===== config.mk =====
export PLATFORM = asap7
export DESIGN_NAME = gc_track_decoder_flat
export DESIGN_NICKNAME = d
export VERILOG_FILES = /design/src/rtl/gc_track_decoder_if.sv /design/src/rtl/gc_track_decoder.sv /design/src/flat_wrapper.sv
export SDC_FILE = /design/constraint.sdc
export NUM_CORES = 1
export LEC_CHECK = 0
export ABC_AREA = 1
export ABC_CLOCK_PERIOD_IN_PS = 410
export CORE_MARGIN = 3
export CORE_UTILIZATION = 30
export CORNER = BC
export CTS_BUF_LIST = BUFx16f_ASAP7_75t_R
export CTS_CLUSTER_SIZE = 30
export DETAILED_ROUTE_END_ITERATION = 7
export DONT_BUFFER_PORTS = 1
export GPL_ROUTABILITY_DRIVEN = 0
export SLEW_MARGIN = 20
export SYNTH_ARGS = -nofsm -noshare
export SYNTH_HDL_FRONTEND = slang
export SYNTH_SLANG_ARGS = --single-unit

===== constraint.sdc =====
# times in ps, capacitances in fF
create_clock -name clk -period 410 [get_ports clk]
set_clock_uncertainty 15 [all_clocks]
set_input_delay 41 -clock clk [delete_from_list [all_inputs] [get_ports clk]]
set_output_delay 41 -clock clk [all_outputs]
set_load 0.5 [all_outputs]

===== src/rtl/gc_track_decoder_if.sv =====
// Position bus between a Gray position source and gc_track_decoder.
// master drives the Gray word and clear strobe; slave returns decode and tracking status.
interface gc_track_decoder_if #(
   parameter int unsigned WIDTH     = 4,
   parameter int unsigned POS_WIDTH = 16
);
   logic [WIDTH-1:0]     Gc_input;
   logic                 clr_pos;
   logic [WIDTH-1:0]     Bin_output;
   logic [POS_WIDTH-1:0] pos;
   logic                 step_valid;
   logic                 dir;
   logic                 err;
   logic [7:0]           err_count;

   modport master (
      output Gc_input, clr_pos,
      input  Bin_output, pos, step_valid, dir, err, err_count
   );

   modport slave (
      input  Gc_input, clr_pos,
      output Bin_output, pos, step_valid, dir, err, err_count
   );
endinterface


===== src/rtl/gc_track_decoder.sv =====
// Synchronizes an asynchronous Gray position word, decodes it to binary and
// accumulates single-bit steps into a signed position; multi-bit jumps are flagged.
module gc_track_decoder #(
   parameter int unsigned WIDTH       = 4,
   parameter int unsigned POS_WIDTH   = 16,
   parameter int unsigned SYNC_STAGES = 2
) (
   input logic               clk,
   input logic               rst,
   gc_track_decoder_if.slave bus
);

   localparam int unsigned FILL_W = $clog2(SYNC_STAGES + 1);

   typedef enum logic {
      FILL,
      TRACK
   } state_e;

   state_e               state_q;
   logic [FILL_W-1:0]    fill_q;
   logic [WIDTH-1:0]     sync_q [SYNC_STAGES];
   logic [WIDTH-1:0]     gs_prev_q;
   logic [WIDTH-1:0]     bin_q;
   logic [POS_WIDTH-1:0] pos_q;
   logic                 step_valid_q;
   logic                 dir_q;
   logic                 err_q;
   logic [7:0]           err_count_q;

   logic [WIDTH-1:0]     gs;
   logic [WIDTH-1:0]     diff_d;
   logic [WIDTH-1:0]     b_new_d;
   logic [WIDTH-1:0]     b_old_d;
   logic                 single_d;
   logic                 multi_d;
   logic                 up_d;

   // Binary bit i is the XOR of all Gray bits at or above i.
   function automatic logic [WIDTH-1:0] gray2bin(input logic [WIDTH-1:0] g);
      logic [WIDTH-1:0] b;
      b = g;
      for (int unsigned i = 1; i < WIDTH; i++) begin
         b = b ^ (g >> i);
      end
      return b;
   endfunction

   assign gs = sync_q[SYNC_STAGES-1];

   // Transition classification against the previous synchronized word.
   always_comb begin
      diff_d   = gs ^ gs_prev_q;
      b_new_d  = gray2bin(gs);
      b_old_d  = gray2bin(gs_prev_q);
      single_d = (diff_d != '0) && ((diff_d & (diff_d - WIDTH'(1))) == '0);
      multi_d  = (diff_d != '0) && !single_d;
      up_d     = ((b_new_d - b_old_d) == WIDTH'(1));
   end

   always_ff @(posedge clk) begin
      if (rst) begin
         for (int unsigned i = 0; i < SYNC_STAGES; i++) begin
            sync_q[i] <= '0;
         end
         state_q      <= FILL;
         fill_q       <= '0;
         gs_prev_q    <= '0;
         bin_q        <= '0;
         pos_q        <= '0;
         step_valid_q <= 1'b0;
         dir_q        <= 1'b0;
         err_q        <= 1'b0;
         err_count_q  <= '0;
      end else begin
         sync_q[0] <= bus.Gc_input;
         for (int unsigned i = 1; i < SYNC_STAGES; i++) begin
            sync_q[i] <= sync_q[i-1];
         end
         gs_prev_q    <= gs;
         bin_q        <= b_new_d;
         step_valid_q <= 1'b0;
         err_q        <= 1'b0;

         case (state_q)
            // Hold off tracking until the chain and gs_prev both carry the live input.
            FILL: begin
               if (fill_q == FILL_W'(SYNC_STAGES)) begin
                  state_q <= TRACK;
               end else begin
                  fill_q <= fill_q + FILL_W'(1);
               end
            end
            TRACK: begin
               if (single_d) begin
                  step_valid_q <= 1'b1;
                  dir_q        <= up_d;
                  pos_q        <= up_d ? (pos_q + POS_WIDTH'(1)) : (pos_q - POS_WIDTH'(1));
               end else if (multi_d) begin
                  err_q <= 1'b1;
                  if (err_count_q != 8'hFF) begin
                     err_count_q <= err_count_q + 8'd1;
                  end
               end
            end
            default: state_q <= FILL;
         endcase

         if (bus.clr_pos) begin
            pos_q <= '0;
         end
      end
   end

   assign bus.Bin_output = bin_q;
   assign bus.pos        = pos_q;
   assign bus.step_valid = step_valid_q;
   assign bus.dir        = dir_q;
   assign bus.err        = err_q;
   assign bus.err_count  = err_count_q;

endmodule


===== src/flat_wrapper.sv =====
// flat-port wrapper written by rule: the top's interface ports become plain ports
module gc_track_decoder_flat 
#(
   parameter int unsigned WIDTH       = 4,
   parameter int unsigned POS_WIDTH   = 16,
   parameter int unsigned SYNC_STAGES = 2
)
  (clk, rst, bus_Gc_input, bus_clr_pos, bus_Bin_output, bus_pos, bus_step_valid, bus_dir, bus_err, bus_err_count);
  gc_track_decoder_if #(.WIDTH(WIDTH), .POS_WIDTH(POS_WIDTH)) bus_i ();
  input logic clk;
  input logic rst;
  input wire logic [$bits(bus_i.Gc_input)-1:0] bus_Gc_input;
  input wire logic [$bits(bus_i.clr_pos)-1:0] bus_clr_pos;
  output wire logic [$bits(bus_i.Bin_output)-1:0] bus_Bin_output;
  output wire logic [$bits(bus_i.pos)-1:0] bus_pos;
  output wire logic [$bits(bus_i.step_valid)-1:0] bus_step_valid;
  output wire logic [$bits(bus_i.dir)-1:0] bus_dir;
  output wire logic [$bits(bus_i.err)-1:0] bus_err;
  output wire logic [$bits(bus_i.err_count)-1:0] bus_err_count;
  assign bus_i.Gc_input = bus_Gc_input;
  assign bus_i.clr_pos = bus_clr_pos;
  assign bus_Bin_output = bus_i.Bin_output;
  assign bus_pos = bus_i.pos;
  assign bus_step_valid = bus_i.step_valid;
  assign bus_dir = bus_i.dir;
  assign bus_err = bus_i.err;
  assign bus_err_count = bus_i.err_count;
  gc_track_decoder #(.WIDTH(WIDTH), .POS_WIDTH(POS_WIDTH), .SYNC_STAGES(SYNC_STAGES)) u_core (.clk(clk), .rst(rst), .bus(bus_i));
endmodule

==> metrics.yaml <==
drive_gt1_share_pct: 29.1
fin_crit_sh_pct: 88.6
area_growth_pct: 11.2
floorplan.initialDensity_pct: 31.2
worstPathRequired_ps: 419
worstPathCellList: "XOR2x2 -> XOR2x2 -> NAND2x2 -> NAND2x1 -> AOI21x1 -> NOR2x2 -> NAND2x2 -> BUFx3 -> XOR2x2 -> NAND2x1 -> NOR2x2 -> AND2x4 -> AOI21x1 -> AOI21x1 -> AOI21x1"
synth_comb_area_leader: "simple AND/OR/NAND/NOR gates"
core_area_um2: 152
synth_nets: 397
post_layout_nonfiller_instances: 495
multiInputGateArea_um2: 31.1
synth_cell_types: 29
grt_pass1_wl_um: 1480
num_antenna_cells: 0
cp-end-kind: "register"
dp_cells: 477
viasPerCell: 6.15
clk_latency_ps: 35
synth.avg_cell_area_um2: 0.122
num_vias: 3042
cts_tree: "built"
totalPowerFinal_mw: 0.619
swShare_pct: 36.9
yosysSeqAreaShare_pct: 27.6
grt_start_max_net_pins: 23
synth.area.top_cells: "DFFHQNx1 (28%), AOI21x1 (9.8%), XOR2x2 (9.8%)"
p_leak_nw: 36.2
combPwrFrac_pct: 38.5
place_area_um2: 50.0
h-tree-depth: 2
clkTransAtPathRegs_ps: 14
clkPwrFrac_pct: 31.7
cp_slowest_cell: "DFFHQNx1"
switching_power_mw: 0.229
status: "finished, final reports clean"
setup_viol: 0
critPathMaxFanout: 22
synth_top_area_share_pct: 27.6
drc: 0
max_freq_ghz: 2.75
synthCells: 389
max-clock-path-buffers: 2
cp_top_family: "simple AND/OR/NAND/NOR gates"
critPathKind: "register to register"
io_pins: 38
internal_power_mw: 0.390
synthesis.area_um2: 47.5
cp.arrival_ps: 372
grt_pass1_vias: 2921
final_area_um2: 52.9
drtPass1Iterations: 4
synth-xor-area-share_pct: 14.0
vdd_drop_max_mv: 3.00
antenna_left: 0
grt-ovfl-total: 0
regArea_um2: 13.1
die_h_um: 18.6
hold_class: "input pin to register"
post-dp-hpwl_um: 760
cts_buffers: 5
synth-adder-area-share_pct: 0.705
die_area_um2: 346
worstMarginPinSlew_ps: 85.7
io_buffers: 0
dr.first_iter.drc_count: 53
track_usage_pct: 3.35
maxSlewViolCount: 0
drt_wl_total_um: 938
yosysTopAreaCell: "DFFHQNx1"
cts_root_buffer: "BUFx16f"
critPathBufInv: 1
fill_cells: 701
synth_warnings: 1
drv_cap: 0
ctsResizeCount: 0
die_w_um: 18.6
worstSetupStartpointType: "register"
postCtsSetupBuffers: 0
setup_tns_ps: 0
hold_viol: 0
crit_top_cell: "AOI21x1"
slew_headroom_pct: 73.2
clock_sinks: 45
period_needed_ps: 363
rsz0062_at_grt: "false"
powerDensity_nw_per_um2: 11700
critPathMaxStageDelay_ps: 50
placementRows: 45
ys_seq_elements: 45
synth-simple-area-share_pct: 25.8
nets: 412
seqPwrFrac_pct: 29.8
synth-compound-area-share_pct: 25.0
wl_per_cell_um: 1.89
## registers in the layout, summed over array words and instances, names as in the netlist
name / count
u_core.bus.pos: 16
u_core.bus.dir: 1
u_core.bus.err: 1
u_core.bus.err_count: 8
u_core.sync_q: 8
u_core.gs_prev_q: 3
u_core.bus.Bin_output: 4
u_core.fill_q: 2
u_core.state_q: 1
u_core.bus.step_valid: 1
## worst register-to-register path, stage by stage, from the launching register on
cell	delay [ps]
DFFHQNx1	50
XOR2x2	37
XOR2x2	29
NAND2x2	18
NAND2x1	10
AOI21x1	14
NOR2x2	13
NAND2x2	33
BUFx3	37
XOR2x2	24
NAND2x1	15
NOR2x2	14
AND2x4	17
AOI21x1	8
AOI21x1	9
AOI21x1	9
## placed cells by master (no fill, tap or decap), drive strengths merged, types with 2 or more instances in the layout
cell type / instances
XNOR2: 8
NAND2: 44
NOR2: 45
OA21: 32
OA211: 2
AO21: 15
NOR3: 3
INV: 60
XOR2: 33
NAND3: 7
AND3: 11
OAI21: 19
AND2: 13
BUF: 22
DFFHQN: 45
AOI21: 40
## power by group through the flow
stage	Clock (mW)	Combinational [mW]	Sequential, mW
2_1_floorplan	0	0.216	0.189
3_3_place_gp	0	0.235	0.190
3_5_place_dp	0	0.236	0.190
4_1_cts	0.199	0.240	0.185
5_1_grt	0.204	0.251	0.185
6_report	0.196	0.238	0.185
## layer usage
layer | up-vias | wire length (um) | GRT usage, %
M7 | - | 0 | 0
M1 | 1255 | - | -
M2 | 1659 | 367 | 7.12
M3 | 112 | 436 | 6.32
M4 | 16 | 125 | 2.44
M6 | 0 | 0 | 0
M5 | 0 | 8 | 0.417
## cells in the mapped netlist
library cell  instances
OR3x1                 1
AND2x4                1
INVx1                58
OAI21x1              19
BUFx6f                1
DFFHQNx1             45
AND2x2               12
NOR2x1               42
NAND2x2               4
OA21x2               32
OR2x2                 1
AOI21x1              40
AND3x1               11
BUFx3                 1
NAND2x1              40
XNOR2x2               7
NAND3x2               1
XOR2x1                4
AO21x1               15
XOR2x2               29
OA211x2               2
MAJx2                 1
XNOR2x1               1
NOR2x2                3
AOI221x1              1
NOR3x1                3
FAx1                  1
NAND3x1               6
BUFx2                 7
## area by class of cell
cell class,count,share of cell area [%]
Sequential cell,45,24.8
Clock inverter,3,0.965
Inverter,58,4.80
Multi-Input combinational cell,277,58.9
Clock buffer,5,3.03
Timing Repair Buffer,17,2.54
Tap cell,90,4.96
## metrics by stage
step,hold slack (ps),util (%),setup slack [ps]
after floorplan,14.9,-,48.2
after global placement,15.5,32.9,53.5
after detailed placement,15.3,32.9,48.1
after CTS,2.09,34.5,50.1
after global routing,11.2,34.7,33.9
final,12.1,34.7,46.6
## cell families after synthesis
group | count (synthesis)
compound gates | 109
xor+xnor | 41
fa+ha+maj | 2
buf+inv | 67
flops | 45
simple gates | 125
## path summary, 6_finish.rpt
check             depth (start not counted)                start                 endpoint  slack [ps]
setup / recovery                         15  u_core.sync_q[0][7]       u_core.bus.pos[15]          47
hold / removal                            3                  rst  u_core.bus.err_count[3]          12
setup reg to reg                         15  u_core.sync_q[0][7]       u_core.bus.pos[15]          47
hold reg to reg                           1  u_core.sync_q[0][2]      u_core.sync_q[0][6]          16
## what timing repair did
| action | in CTS | in global routing |
|---|---|---|
| endpoints found under the setup margin | 0 | 0 |
| hold buffers | 6 | 4 |
| endpoints found under the hold margin | 17 | 4 |
Note: power is estimated with default switching activity, not from simulation.
